--- src/rtl/ysyx_22040895_lsu_if.sv ---
// Load/store unit bus interface.
// Bundles the execute-side request/response handshake and the 64-bit
// valid/ready memory bus into one interface.
//   master : the LSU view. It takes requests from execute, returns results,
//            and drives the memory request channel.
//   slave  : the environment view (execute stage plus memory).
// Signals:
//   req_valid_i_lsu/req_ready_o_lsu, sl_i_lsu, munit_i_lsu, addr_i_lsu, wdata_i_lsu
//   done_o_lsu, rdata_o_lsu, err_o_lsu
//   mem_req_valid_o_lsu/mem_req_ready_i_lsu, mem_addr_o_lsu, mem_we_o_lsu,
//   mem_wdata_o_lsu, mem_wmask_o_lsu, mem_rsp_valid_i_lsu, mem_rdata_i_lsu
interface ysyx_22040895_lsu_if #(
  parameter int XLEN = 64
);
  logic            req_valid_i_lsu;
  logic            req_ready_o_lsu;
  logic [1:0]      sl_i_lsu;
  logic [1:0]      munit_i_lsu;
  logic [XLEN-1:0] addr_i_lsu;
  logic [XLEN-1:0] wdata_i_lsu;
  logic            done_o_lsu;
  logic [XLEN-1:0] rdata_o_lsu;
  logic            err_o_lsu;
  logic            mem_req_valid_o_lsu;
  logic            mem_req_ready_i_lsu;
  logic [XLEN-1:0] mem_addr_o_lsu;
  logic            mem_we_o_lsu;
  logic [XLEN-1:0] mem_wdata_o_lsu;
  logic [7:0]      mem_wmask_o_lsu;
  logic            mem_rsp_valid_i_lsu;
  logic [XLEN-1:0] mem_rdata_i_lsu;

  modport master (
    input  req_valid_i_lsu, sl_i_lsu, munit_i_lsu, addr_i_lsu, wdata_i_lsu,
           mem_req_ready_i_lsu, mem_rsp_valid_i_lsu, mem_rdata_i_lsu,
    output req_ready_o_lsu, done_o_lsu, rdata_o_lsu, err_o_lsu,
           mem_req_valid_o_lsu, mem_addr_o_lsu, mem_we_o_lsu,
           mem_wdata_o_lsu, mem_wmask_o_lsu
  );

  modport slave (
    output req_valid_i_lsu, sl_i_lsu, munit_i_lsu, addr_i_lsu, wdata_i_lsu,
           mem_req_ready_i_lsu, mem_rsp_valid_i_lsu, mem_rdata_i_lsu,
    input  req_ready_o_lsu, done_o_lsu, rdata_o_lsu, err_o_lsu,
           mem_req_valid_o_lsu, mem_addr_o_lsu, mem_we_o_lsu,
           mem_wdata_o_lsu, mem_wmask_o_lsu
  );
endinterface

--- src/rtl/ysyx_22040895_lsu.sv ---
// Multi-cycle load/store unit.
// Latches one request from execute, issues it on a 64-bit valid/ready memory
// bus with byte-lane write masks, then extends the load data and returns it
// with a one-cycle done pulse. Misaligned accesses and sl=00 complete at once
// without any bus activity. A missing response raises err after RSP_TIMEOUT
// cycles in RESP.
// Ports:
//   clk : rising-edge clock
//   rst : synchronous, active-high reset
//   bus : ysyx_22040895_lsu_if.master (request, result and memory bus)
module ysyx_22040895_lsu #(
  parameter int XLEN        = 64,
  parameter int RSP_TIMEOUT = 255
) (
  input logic                 clk,
  input logic                 rst,
  ysyx_22040895_lsu_if.master bus
);
  localparam int CW = $clog2(RSP_TIMEOUT + 1);

  typedef enum logic [1:0] {IDLE, REQ, RESP, DONE} state_t;

  state_t          state_q, state_d;
  logic [1:0]      sl_q, munit_q;
  logic [XLEN-1:0] addr_q, wdata_q, rdata_q;
  logic            err_q;
  logic [CW-1:0]   cnt_q, cnt_inc;

  logic            misal_in, accept, rsp_hit, tmo_hit;
  logic [XLEN-1:0] ld_sh, ld_ext, st_data;
  logic [7:0]      st_base, st_mask;
  logic            sx, is_store, is_load;

  assign is_store = (sl_q == 2'b01);
  assign is_load  = sl_q[1];
  assign cnt_inc  = cnt_q + CW'(1);

  // Alignment is judged on the incoming request so the decision is made on
  // the accept edge.
  always_comb begin
    misal_in = 1'b0;
    case (bus.munit_i_lsu)
      2'b01:   misal_in = bus.addr_i_lsu[0];
      2'b10:   misal_in = |bus.addr_i_lsu[1:0];
      2'b11:   misal_in = |bus.addr_i_lsu[2:0];
      default: misal_in = 1'b0;
    endcase
  end

  // Next-state logic.
  always_comb begin
    state_d = state_q;
    accept  = 1'b0;
    rsp_hit = 1'b0;
    tmo_hit = 1'b0;
    case (state_q)
      IDLE: if (bus.req_valid_i_lsu) begin
        accept  = 1'b1;
        state_d = (bus.sl_i_lsu == 2'b00 || misal_in) ? DONE : REQ;
      end
      REQ:  if (bus.mem_req_ready_i_lsu) state_d = RESP;
      RESP: if (bus.mem_rsp_valid_i_lsu) begin
        rsp_hit = 1'b1;
        state_d = DONE;
      end else if (cnt_inc == CW'(RSP_TIMEOUT)) begin
        tmo_hit = 1'b1;
        state_d = DONE;
      end
      DONE:    state_d = IDLE;
      default: state_d = IDLE;
    endcase
  end

  // Load extraction: shift the addressed field down to bit 0, then extend.
  // sl=10 sign-extends and sl=11 zero-extends.
  always_comb begin
    ld_sh = bus.mem_rdata_i_lsu >> {addr_q[2:0], 3'b000};
    sx    = ~sl_q[0];
    case (munit_q)
      2'b00:   ld_ext = {{(XLEN-8){sx & ld_sh[7]}},   ld_sh[7:0]};
      2'b01:   ld_ext = {{(XLEN-16){sx & ld_sh[15]}}, ld_sh[15:0]};
      2'b10:   ld_ext = {{(XLEN-32){sx & ld_sh[31]}}, ld_sh[31:0]};
      default: ld_ext = ld_sh;
    endcase
  end

  // Store lane placement.
  always_comb begin
    case (munit_q)
      2'b00:   st_base = 8'h01;
      2'b01:   st_base = 8'h03;
      2'b10:   st_base = 8'h0F;
      default: st_base = 8'hFF;
    endcase
    st_mask = st_base << addr_q[2:0];
    st_data = wdata_q << {addr_q[2:0], 3'b000};
  end

  always_ff @(posedge clk) begin
    if (rst) begin
      state_q <= IDLE;
      sl_q    <= '0;
      munit_q <= '0;
      addr_q  <= '0;
      wdata_q <= '0;
      rdata_q <= '0;
      err_q   <= 1'b0;
      cnt_q   <= '0;
    end else begin
      state_q <= state_d;
      if (accept) begin
        sl_q    <= bus.sl_i_lsu;
        munit_q <= bus.munit_i_lsu;
        addr_q  <= bus.addr_i_lsu;
        wdata_q <= bus.wdata_i_lsu;
        rdata_q <= '0;
        // sl=00 performs no access, so it cannot be misaligned.
        err_q   <= misal_in && (bus.sl_i_lsu != 2'b00);
      end
      case (state_q)
        REQ:  if (bus.mem_req_ready_i_lsu) cnt_q <= '0;
        RESP: begin
          cnt_q <= cnt_inc;
          if (rsp_hit && is_load) rdata_q <= ld_ext;
          if (tmo_hit)            err_q   <= 1'b1;
        end
        // Result registers are only non-zero while DONE is asserted.
        DONE: begin
          rdata_q <= '0;
          err_q   <= 1'b0;
        end
        default: ;
      endcase
    end
  end

  // Bus outputs are zero outside REQ so idle bus values are deterministic.
  assign bus.req_ready_o_lsu     = (state_q == IDLE);
  assign bus.done_o_lsu          = (state_q == DONE);
  assign bus.rdata_o_lsu         = rdata_q;
  assign bus.err_o_lsu           = err_q;
  assign bus.mem_req_valid_o_lsu = (state_q == REQ);
  assign bus.mem_addr_o_lsu      = (state_q == REQ) ? {addr_q[XLEN-1:3], 3'b000} : '0;
  assign bus.mem_we_o_lsu        = (state_q == REQ) && is_store;
  assign bus.mem_wdata_o_lsu     = (state_q == REQ) ? st_data : '0;
  assign bus.mem_wmask_o_lsu     = (state_q == REQ && is_store) ? st_mask : 8'h00;
endmodule

--- src/flat_wrapper.sv ---
// flat-port wrapper written by rule: the top's interface ports become plain ports
module ysyx_22040895_lsu_flat 
#(
  parameter int XLEN        = 64,
  parameter int RSP_TIMEOUT = 255
)
  (clk, rst, bus_req_valid_i_lsu, bus_sl_i_lsu, bus_munit_i_lsu, bus_addr_i_lsu, bus_wdata_i_lsu, bus_mem_req_ready_i_lsu, bus_mem_rsp_valid_i_lsu, bus_mem_rdata_i_lsu, bus_req_ready_o_lsu, bus_done_o_lsu, bus_rdata_o_lsu, bus_err_o_lsu, bus_mem_req_valid_o_lsu, bus_mem_addr_o_lsu, bus_mem_we_o_lsu, bus_mem_wdata_o_lsu, bus_mem_wmask_o_lsu);
  ysyx_22040895_lsu_if #(.XLEN(XLEN)) bus_i ();
  input logic clk;
  input logic rst;
  input wire logic [$bits(bus_i.req_valid_i_lsu)-1:0] bus_req_valid_i_lsu;
  input wire logic [$bits(bus_i.sl_i_lsu)-1:0] bus_sl_i_lsu;
  input wire logic [$bits(bus_i.munit_i_lsu)-1:0] bus_munit_i_lsu;
  input wire logic [$bits(bus_i.addr_i_lsu)-1:0] bus_addr_i_lsu;
  input wire logic [$bits(bus_i.wdata_i_lsu)-1:0] bus_wdata_i_lsu;
  input wire logic [$bits(bus_i.mem_req_ready_i_lsu)-1:0] bus_mem_req_ready_i_lsu;
  input wire logic [$bits(bus_i.mem_rsp_valid_i_lsu)-1:0] bus_mem_rsp_valid_i_lsu;
  input wire logic [$bits(bus_i.mem_rdata_i_lsu)-1:0] bus_mem_rdata_i_lsu;
  output wire logic [$bits(bus_i.req_ready_o_lsu)-1:0] bus_req_ready_o_lsu;
  output wire logic [$bits(bus_i.done_o_lsu)-1:0] bus_done_o_lsu;
  output wire logic [$bits(bus_i.rdata_o_lsu)-1:0] bus_rdata_o_lsu;
  output wire logic [$bits(bus_i.err_o_lsu)-1:0] bus_err_o_lsu;
  output wire logic [$bits(bus_i.mem_req_valid_o_lsu)-1:0] bus_mem_req_valid_o_lsu;
  output wire logic [$bits(bus_i.mem_addr_o_lsu)-1:0] bus_mem_addr_o_lsu;
  output wire logic [$bits(bus_i.mem_we_o_lsu)-1:0] bus_mem_we_o_lsu;
  output wire logic [$bits(bus_i.mem_wdata_o_lsu)-1:0] bus_mem_wdata_o_lsu;
  output wire logic [$bits(bus_i.mem_wmask_o_lsu)-1:0] bus_mem_wmask_o_lsu;
  assign bus_i.req_valid_i_lsu = bus_req_valid_i_lsu;
  assign bus_i.sl_i_lsu = bus_sl_i_lsu;
  assign bus_i.munit_i_lsu = bus_munit_i_lsu;
  assign bus_i.addr_i_lsu = bus_addr_i_lsu;
  assign bus_i.wdata_i_lsu = bus_wdata_i_lsu;
  assign bus_i.mem_req_ready_i_lsu = bus_mem_req_ready_i_lsu;
  assign bus_i.mem_rsp_valid_i_lsu = bus_mem_rsp_valid_i_lsu;
  assign bus_i.mem_rdata_i_lsu = bus_mem_rdata_i_lsu;
  assign bus_req_ready_o_lsu = bus_i.req_ready_o_lsu;
  assign bus_done_o_lsu = bus_i.done_o_lsu;
  assign bus_rdata_o_lsu = bus_i.rdata_o_lsu;
  assign bus_err_o_lsu = bus_i.err_o_lsu;
  assign bus_mem_req_valid_o_lsu = bus_i.mem_req_valid_o_lsu;
  assign bus_mem_addr_o_lsu = bus_i.mem_addr_o_lsu;
  assign bus_mem_we_o_lsu = bus_i.mem_we_o_lsu;
  assign bus_mem_wdata_o_lsu = bus_i.mem_wdata_o_lsu;
  assign bus_mem_wmask_o_lsu = bus_i.mem_wmask_o_lsu;
  ysyx_22040895_lsu #(.XLEN(XLEN), .RSP_TIMEOUT(RSP_TIMEOUT)) u_core (.clk(clk), .rst(rst), .bus(bus_i));
endmodule
--- config.mk ---
export PLATFORM = asap7
export DESIGN_NAME = ysyx_22040895_lsu_flat
export DESIGN_NICKNAME = d
export VERILOG_FILES = /design/src/rtl/ysyx_22040895_lsu_if.sv /design/src/rtl/ysyx_22040895_lsu.sv /design/src/flat_wrapper.sv
export SDC_FILE = /design/constraint.sdc
export NUM_CORES = 1
export LEC_CHECK = 0
export BUFFER_PORTS_ARGS = -buffer_cell BUFx2_ASAP7_75t_R
export CAP_MARGIN = 15
export CORE_MARGIN = 1
export CORE_UTILIZATION = 59
export CORNER = TC
export DETAILED_ROUTE_END_ITERATION = 12
export PLACE_DENSITY = 0.95
export SLEW_MARGIN = 20
export SYNTH_ARGS = -nofsm -noshare
export SYNTH_HDL_FRONTEND = slang
export SYNTH_SLANG_ARGS = --single-unit
--- constraint.sdc ---
# times in ps, capacitances in fF
create_clock -name clk -period 650 [get_ports clk]
set_input_delay 130 -clock clk [delete_from_list [all_inputs] [get_ports clk]]
set_output_delay 130 -clock clk [all_outputs]
set_load 5 [all_outputs]
==> impl_metrics.env, run 1 <==
export IMPL_critPathLaunchType="flop"
export IMPL_post_cts_setup_buffers=0
export IMPL_cp_max_fo=188
export IMPL_reg2reg_depth=7
export IMPL_cap_violations=0
export IMPL_slew_violations=278
export IMPL_antennaDiodeCount=0
export IMPL_vdd_drop_max_mv=3.08
export IMPL_ys_warn_count=1
export IMPL_grt_pass1_vias=15600
export IMPL_ios=406
export IMPL_start_util_pct=59.5
export IMPL_setup_ws_ps=-58.5
export IMPL_drive_gt1_share_pct=50.4
export IMPL_drt_pass1_iterations=5
export IMPL_drt_iter0_markers=725
export IMPL_endpoint="bus_mem_wdata_o_lsu[53]"
export IMPL_timing_rr_start="u_core.addr_q[0]$_SDFFE_PP0P_"
export IMPL_tns_ps=-1250
export IMPL_die_area_sq_um=407
export IMPL_finalWeightedCongestion=0.598
export IMPL_final_hold_viol_count=0
export IMPL_coreArea_sq_um=328
export IMPL_status="complete, but fails checks"
export IMPL_power_leakage_uw=0.204
export IMPL_synth_seq_area_share_pct=30.9
export IMPL_cts_tree="done"
export IMPL_arrival_ps=579
export IMPL_ys_ff_latch=207
export IMPL_h_tree_depth=1
export IMPL_die_height_um=20.2
export IMPL_synth_ff_type="DFFHQNx1"
export IMPL_path_clk_slew_ps=17
export IMPL_dieWidth_um=20.2
export IMPL_area_delta_synth_final_pct=15.5
export IMPL_multiInputGateArea_sq_um=116
export IMPL_syn_area_sq_um=195
export IMPL_synthCells=1609
export IMPL_cts_hold_buf=0
export IMPL_crit_start="u_core.addr_q[0]$_SDFFE_PP0P_"
export IMPL_hpwl_um=4050
export IMPL_wl_per_cell_um=2.73
export IMPL_drc=0
export IMPL_totalWireLength_um=5610
export IMPL_slew_limit_headroom_pct=-58.9
export IMPL_viasPerCell=8.32
export IMPL_seq_area_sq_um=60.4
export IMPL_gr_total_overflow=0
export IMPL_clockRootBuffer="BUFx4"
export IMPL_numClockSinks=207
export IMPL_fillers=1483
export IMPL_syn_avg_cell_area_sq_um=0.121
export IMPL_worstMarginPinSlew_ps=508
export IMPL_ctsResizeCount=0
export IMPL_holdCritStartpoint="bus_addr_i_lsu[32]"
export IMPL_num_vias=17100
export IMPL_hp_class="in -> reg"
export IMPL_slowest_stage="OA211x2"
export IMPL_grt_pass1_wl_um=8290
export IMPL_cts_made_buffers=26
export IMPL_finalNetCount=2103
export IMPL_ff2ff_setup_slack_ps=91
export IMPL_grt_max_degree=189
export IMPL_portBuffers=402
export IMPL_cp_required_ps=520
export IMPL_power_density_nw_per_um2=8360
export IMPL_async_reset_ff_share_pct=0
export IMPL_cpPeakStageDelay_ps=136
export IMPL_holdWs_ps=59.7
export IMPL_end_kind="output pin"
export IMPL_critPathKind="reg -> out"
export IMPL_finish_utilization_pct=68.7
export IMPL_ys_types=40
export IMPL_postRouteAntennaNets=0
export IMPL_clock_path_buffers=3
export IMPL_clock_fmax_mhz=1410
export IMPL_violations="max-slew violations, negative setup slack"
export IMPL_fin_crit_ps=709
export IMPL_grtUsageTotal_pct=15.8
export IMPL_clk_latency_ps=101
export IMPL_clock_skew_ps=8.05
export IMPL_rsz0062_at_grt="no"
export IMPL_setup_viol=41
export IMPL_rows=67
export IMPL_worst_r2r_endpoint="u_core.bus.rdata_o_lsu[62]$_SDFF_PP0_"
export IMPL_path_cells="BUFx10 -> OA211x2 -> AO21x1 -> AO22x1 -> BUFx2"
export IMPL_fin_crit_sh_pct=109
cell usage after synthesis (19+ instances only):
master | instances | share of area (%)
NOR2x1 | 93 | 4.2
AOI211x1 | 46 | 4.1
NAND2x1 | 164 | 7.4
DFFHQNx1 | 207 | 31
AOI22x1 | 26 | 1.9
AO221x1 | 19 | 1.4
OR2x2 | 60 | 2.7
OA22x2 | 27 | 2.0
AOI21x1 | 19 | 1.1
INVx1 | 151 | 3.4
OA21x2 | 85 | 4.4
BUFx2 | 141 | 5.3
AO21x1 | 109 | 4.9
AND2x2 | 97 | 4.3
OR3x1 | 25 | 1.1
OA211x2 | 206 | 12
AO22x1 | 28 | 1.9
AND3x1 | 27 | 1.2
flip-flops by register name (all words and copies together) (netlist names):
name and count:
u_core.addr_q 64, u_core.bus.err_o_lsu 1, u_core.bus.rdata_o_lsu 64, u_core.cnt_q 8, u_core.munit_q 2, u_core.sl_q 2
u_core.state_q 2, u_core.wdata_q 64
cell type report:
type / instances / area share, %
multi-input cells: 1091 / 51.2
flip-flops and latches: 207 / 26.8
tie cells: 3 / 0.0582
well taps: 134 / 1.73
clock inverters: 2 / 0.0647
repair buffers: 419 / 13.8
inverters: 154 / 3.05
clock buffers: 46 / 3.23
metal layers:
metal / vias to the layer above / routed length [um] / global-route usage (%)
M3: 1714 / 2710 / 32.2
M1: 6239 / - / -
M2: 8855 / 1590 / 31.9
M5: 0 / 322 / 5.61
M6: 0 / 0 / 0
M7: - / 0 / 0
M4: 302 / 988 / 7.36
cell usage in the layout, fill, tap and decap left out, types with 27 or more instances in the layout:
cell type  netlist  layout
NOR2x1          93      93
OA22x2          27      27
OA211x2        206     206
AO22x1          28      28
AND2x2          97      97
AOI211x1        46      46
OR2x2           60      60
AND3x1          27      27
NAND2x1        164     164
BUFx2          141     409
AO21x1         109     109
INVx1          151     149
OA21x2          85      85
DFFHQNx1       207     205
logic make-up after synthesis:
group / share of synthesized area [%]
AO/OA/AOI/OAI: 37.3
AND/OR/NAND/NOR: 21.6
buffers and inverters: 9.86
flip-flops: 30.9
XOR/XNOR: 0.247
other: 0.0224
worst min path at each step:
| stage | slack (ps) | end | depth (start not counted) |
|---|---|---|---|
| after floorplan | 65 | u_core.bus.rdata_o_lsu[0]$_SDFF_PP0_ | 2 |
| after global placement | 67 | u_core.bus.rdata_o_lsu[10]$_SDFF_PP0_ | 2 |
| after detailed placement | 67 | u_core.bus.rdata_o_lsu[11]$_SDFF_PP0_ | 2 |
| after CTS | 57 | u_core.addr_q[20]$_SDFFE_PP0P_ | 2 |
| after global routing | 53 | u_core.addr_q[19]$_SDFFE_PP0P_ | 2 |
| final | 60 | u_core.addr_q[32]$_SDFFE_PP0P_ | 2 |
where the power goes:
part | internal, uW | total [uW] | switching, uW
clock | 213 | 359 | 147
combinational | 427 | 969 | 542
sequential | 491 | 556 | 65.2
stage by stage:
stage          total power (uW)  instances  cell area [sq um]  worst slack, ps
2_1_floorplan              1400       1611                195              226
3_3_place_gp               1490       2008                218              166
3_5_place_dp               1500       2008                218              161
4_1_cts                    1850       2056                225             54.1
5_1_grt                    1910       2056                225             33.5
6_report                   1880       2056                225            -58.5
worst max-delay path: cells and delay by family (launching register included):
kind            cells  cell delay [ps]
compound gates      3              195
buf+inv             2               71
flops               1               77
Note: power is estimated with default switching activity, not from simulation.
==> inputs of run 2 (changes only) <==
Settings changed: CORE_UTILIZATION 59 to 49, PLACE_DENSITY 0.95 to 0.89, RECOVER_POWER set to 100.
Clock period 650 ps to 610 ps, I/O delays scaled along.
==> run 2 against run 1 <==
  * The flow now finishes without violations
  * Count of clock-buffer cells in the layout fell by 4
  * Routed wire length rose by 6.2%
  * Sequential power rose by 6.7%
  * Clock skew fell by 0.34 ps
  * Critical path depth rose by 1
  * Via count rose by 1.5%
  * Flip-flop and latch count did not move
  * Register-to-register slack got worse by 56 ps
  * Total power rose by 7.8%
  * Combinational power rose by 6%
  * Sequential share of layout area fell by 0.25 points
==> impl_metrics.env, run 2 (synthesis results as in run 1) <==
export IMPL_fin_cells=2072
export IMPL_clock_path_buffers=3
export IMPL_fin_crit_sh_pct=96.4
export IMPL_clock_fmax_mhz=1700
export IMPL_finalWeightedCongestion=0.624
export IMPL_power_uw=2030
export IMPL_final_common_cell="BUFx2"
export IMPL_post_cts_setup_buffers=0
export IMPL_fin_crit_ps=588
export IMPL_hpwl_um=4280
export IMPL_rows=73
export IMPL_dieWidth_um=22.0
export IMPL_totalWireLength_um=5960
export IMPL_die_area_sq_um=482
export IMPL_gr_total_overflow=0
export IMPL_ios=406
export IMPL_cts_tree="done"
export IMPL_critPathLaunchType="flop"
export IMPL_fillers=1878
export IMPL_wl_per_cell_um=2.88
export IMPL_coreArea_sq_um=393
export IMPL_reg2reg_depth=7
export IMPL_placed_cells=2018
export IMPL_end_kind="output pin"
export IMPL_area_delta_synth_final_pct=16.6
export IMPL_clock_skew_ps=7.71
export IMPL_power_density_nw_per_um2=8930
export IMPL_cts_hold_buf=0
export IMPL_h_tree_depth=1
export IMPL_slew_limit_headroom_pct=8.14
export IMPL_power_leakage_uw=0.208
export IMPL_portBuffers=402
export IMPL_grt_max_degree=189
export IMPL_critPathKind="reg -> out"
export IMPL_drt_pass1_iterations=4
export IMPL_worst_r2r_endpoint="u_core.wdata_q[25]$_SDFFE_PP0P_"
export IMPL_status="completed"
export IMPL_ff2ff_setup_slack_ps=35
export IMPL_num_vias=17400
export IMPL_path_clk_slew_ps=17
export IMPL_grtUsageTotal_pct=14.1
export IMPL_endpoint="bus_mem_wdata_o_lsu[40]"
export IMPL_ctsResizeCount=0
export IMPL_tns_ps=0
export IMPL_hp_class="in -> reg"
export IMPL_drt_iter0_markers=510
export IMPL_cap_violations=0
export IMPL_grt_pass1_vias=15800
export IMPL_drc=0
export IMPL_die_height_um=22.0
export IMPL_drive_gt1_share_pct=50.4
export IMPL_rsz0062_at_grt="no"
export IMPL_timing_rr_start="u_core.state_q[1]$_SDFFE_PP0P_"
export IMPL_cp_max_fo=32
export IMPL_final_hold_viol_count=0
export IMPL_worstMarginPinSlew_ps=294
export IMPL_clk_latency_ps=103
export IMPL_numClockSinks=207
export IMPL_crit_start="u_core.addr_q[1]$_SDFFE_PP0P_"
export IMPL_slew_violations=0
export IMPL_start_util_pct=49.7
export IMPL_finalNetCount=2108
export IMPL_viasPerCell=8.38
export IMPL_grt_pass1_wl_um=8660
export IMPL_final_cell_mix="410 x BUFx2, 206 x OA211x2, 205 x DFFHQNx1"
export IMPL_cp_required_ps=488
export IMPL_cts_made_buffers=27
export IMPL_vdd_drop_max_mv=2.99
export IMPL_postRouteAntennaNets=0
export IMPL_clockRootBuffer="BUFx4"
export IMPL_setup_viol=0
export IMPL_arrival_ps=466
export IMPL_antennaDiodeCount=0
==> run 2: changes by cell type in the layout (fill, tap and decap cells not counted), moves of 2 or more <==
cell	previous run	this run
BUFx16f	0	2
BUFx24	1	4
BUFx3	13	7
INVx3	4	7
==> run 2: worst min path at each step <==
stage | cells after the start | slack (ps) | endpoint | from
2_1_floorplan | 2 | 65 | u_core.bus.rdata_o_lsu[0]$_SDFF_PP0_ | u_core.bus.rdata_o_lsu[0]$_SDFF_PP0_
3_3_place_gp | 2 | 67 | u_core.bus.rdata_o_lsu[12]$_SDFF_PP0_ | u_core.bus.rdata_o_lsu[12]$_SDFF_PP0_
3_5_place_dp | 2 | 67 | u_core.bus.rdata_o_lsu[10]$_SDFF_PP0_ | u_core.bus.rdata_o_lsu[10]$_SDFF_PP0_
4_1_cts | 2 | 46 | u_core.wdata_q[42]$_SDFFE_PP0P_ | bus_wdata_i_lsu[42]
5_1_grt | 2 | 42 | u_core.addr_q[5]$_SDFFE_PP0P_ | bus_addr_i_lsu[5]
6_report | 2 | 49 | u_core.addr_q[5]$_SDFFE_PP0P_ | bus_addr_i_lsu[5]
==> run 2: metrics by stage <==
step	worst slack, ps	utilization, %	hold WS, ps	area [sq um]
after CTS	27.9	57.6	46.3	226
after global placement	147	55.5	67.0	218
after detailed placement	144	55.5	67.1	218
after global routing	11.1	57.9	41.6	228
final	21.9	57.9	49.4	228
after floorplan	194	-	64.6	195
==> run 2: metal layers <==
layer  track usage [%]  vias to the layer above  routed length (um)
M7                   0                        -                   0
M6                   0                        0                   4
M5                5.23                        8                 355
M4                6.67                      296                 973
M3                28.2                     1687                2820
M2                28.9                     9131                1810
M1                   -                     6248                   -
==> run 2: power breakdown <==
group,switching [uW],internal (uW)
Sequential,70.5,523
Combinational,585,449
Clock,164,241
Total,819,1210
==> run 2: worst max-delay path: stages (launching register included) <==
cell and delay [ps]:
DFFHQNx3 102, INVx2 17, AND2x2 72, OA211x2 75, AO221x1 34, AND2x2 22
BUFx2 28
==> run 2: layout make-up <==
type / count / area (sq um) / share of cell area, %
clock buffer: 42 / 7.42 / 3.26
multi-input combinational: 1091 / 115 / 50.7
inverter: 154 / 6.85 / 3.01
tie: 3 / 0.131 / 0.0577
clock inverter: 6 / 0.481 / 0.211
timing repair buffer: 423 / 32.5 / 14.3
sequential: 207 / 60.4 / 26.6
tap: 146 / 4.26 / 1.87
==> inputs of run 3 (changes only) <==
Settings changed: REMOVE_ABC_BUFFERS set to 1.
==> run 3 against run 2 <==
  * The run now ends with max-slew violations unresolved
  * Core utilization decreased by 0.38 points
  * Critical endpoint is now bus_mem_wdata_o_lsu[63]
  * Clock skew increased by 0.97 ps
  * Fmax decreased by 1.5%
  * Critical path depth decreased by 1
  * Sequential share of layout area increased by 0.18 points
  * Largest cell class unchanged
  * Via count decreased by 2.6%
  * First-iteration DRC count decreased by 14%
  * Cell area decreased by 0.66%
  * Hold slack improved by 0.45 ps
  * Flip-flop and latch count unchanged
  * Routed wire length decreased by 5.9%
  * Clock power decreased by 5.7%
==> impl_metrics.env, run 3 (synthesis results as in run 1) <==
export IMPL_rsz0062_at_grt="no"
export IMPL_path_cells="BUFx3 -> OA211x2 -> AO21x1 -> OA211x2 -> BUFx2"
export IMPL_cts_tree="done"
export IMPL_grt_pass1_wl_um=8320
export IMPL_numClockSinks=207
export IMPL_clock_fmax_mhz=1670
export IMPL_totalWireLength_um=5610
export IMPL_drt_iter0_markers=438
export IMPL_tns_ps=0
export IMPL_critPathLaunchType="flop"
export IMPL_ios=406
export IMPL_cts_made_buffers=26
export IMPL_path_common_cell="OA211x2"
export IMPL_drc=0
export IMPL_area_delta_synth_final_pct=15.8
export IMPL_rows=73
export IMPL_coreArea_sq_um=393
export IMPL_cap_violations=0
export IMPL_holdCritStartpoint="bus_addr_i_lsu[1]"
export IMPL_critPathKind="reg -> out"
export IMPL_fin_crit_ps=597
export IMPL_cpPeakStageDelay_ps=101
export IMPL_dp_slack_ps=88.3
export IMPL_slowest_stage="DFFHQNx3"
export IMPL_finalNetCount=2108
export IMPL_start_util_pct=49.7
export IMPL_placed_cells=2022
export IMPL_slew_limit_headroom_pct=-37.8
export IMPL_drive_gt1_share_pct=50.6
export IMPL_clock_path_buffers=3
export IMPL_power_leakage_uw=0.204
export IMPL_hp_class="in -> reg"
export IMPL_violations="max-slew violations"
export IMPL_fin_cells=2073
export IMPL_crit_start="u_core.addr_q[1]$_SDFFE_PP0P_"
export IMPL_portBuffers=402
export IMPL_setup_ws_ps=12.9
export IMPL_final_cell_mix="417 x BUFx2, 206 x OA211x2, 204 x DFFHQNx1"
export IMPL_die_area_sq_um=482
export IMPL_cp_required_ps=488
export IMPL_fin_crit_sh_pct=97.9
export IMPL_finalWeightedCongestion=0.647
export IMPL_hpwl_um=3950
export IMPL_holdWs_ps=49.9
export IMPL_clk_latency_ps=103
export IMPL_clockRootBuffer="BUFx4"
export IMPL_status="complete, but fails checks"
export IMPL_drt_pass1_iterations=4
export IMPL_arrival_ps=475
export IMPL_viasPerCell=8.16
export IMPL_vdd_drop_max_mv=2.56
export IMPL_timing_rr_start="u_core.state_q[1]$_SDFFE_PP0P_"
export IMPL_gr_total_overflow=0
export IMPL_path_clk_slew_ps=17
export IMPL_fillers=1902
export IMPL_final_common_cell="BUFx2"
export IMPL_grtUsageTotal_pct=13.4
export IMPL_grt_max_degree=150
export IMPL_seq_area_sq_um=60.4
export IMPL_h_tree_depth=1
export IMPL_die_height_um=22.0
export IMPL_cts_hold_buf=0
export IMPL_wl_per_cell_um=2.71
export IMPL_multiInputGateArea_sq_um=116
export IMPL_path_delay_family="compound AO/OA/AOI/OAI gates"
export IMPL_num_vias=16900
export IMPL_slew_violations=215
export IMPL_setup_viol=0
export IMPL_grt_pass1_vias=15400
export IMPL_final_hold_viol_count=0
export IMPL_worstMarginPinSlew_ps=441
export IMPL_dieWidth_um=22.0
export IMPL_power_density_nw_per_um2=8810
export IMPL_power_uw=1990
export IMPL_end_kind="output pin"
export IMPL_cp_num_buf_inv=2
export IMPL_clock_skew_ps=8.68
export IMPL_antennaDiodeCount=0
export IMPL_cp_max_fo=55
export IMPL_postRouteAntennaNets=0
## run 3: cell types whose count changed in the layout (fill, tap and decap cells not counted), sizes merged
cell	change
BUF	+5
INV	-4
## run 3: stage by stage
stage / area [sq um] / util (%)
floorplan: 183 / -
global placement: 219 / 55.6
detailed placement: 219 / 55.6
CTS: 226 / 57.6
finish: 226 / 57.6
global route: 226 / 57.6
## run 3: what timing repair did
action	4_1_cts	5_1_grt
setup endpoints to repair	1	8
resized for setup	1	5
setup buffers	1	0
## run 3: path summary, 6_finish.rpt
| path | endpoint | slack (ps) | depth (start not counted) |
|---|---|---|---|
| worst max-delay path | bus_mem_wdata_o_lsu[63] | 13 | 5 |
| worst min-delay path | u_core.addr_q[1]$_SDFFE_PP0P_ | 50 | 2 |
| worst max register to register | u_core.wdata_q[31]$_SDFFE_PP0P_ | 70 | 5 |
| worst min register to register | u_core.bus.rdata_o_lsu[0]$_SDFF_PP0_ | 67 | 2 |
## run 3: final cells by class
| type | count | share of cell area, % |
|---|---|---|
| clock buffer | 46 | 3.23 |
| clock inverter | 2 | 0.0645 |
| inverter | 154 | 3.06 |
| multi-input combinational | 1091 | 51.1 |
| sequential | 207 | 26.7 |
| tap | 146 | 1.88 |
| tie | 3 | 0.0580 |
| timing repair buffer | 424 | 13.8 |
## run 3: layer usage
metal	part of all wire [%]	vias up	wire [um]	track usage [%]
M6	0	0	0	0
M3	45	1608	2550	25.9
M4	19	254	1060	9.01
M5	4.2	0	233	3.06
M7	0	-	0	0
M1	-	6249	-	-
M2	32	8811	1770	27.8
## run 3: power by group
| group | internal [uW] | switching (uW) |
|---|---|---|
| combinational | 447 | 565 |
| clock | 226 | 156 |
| sequential | 523 | 73.8 |
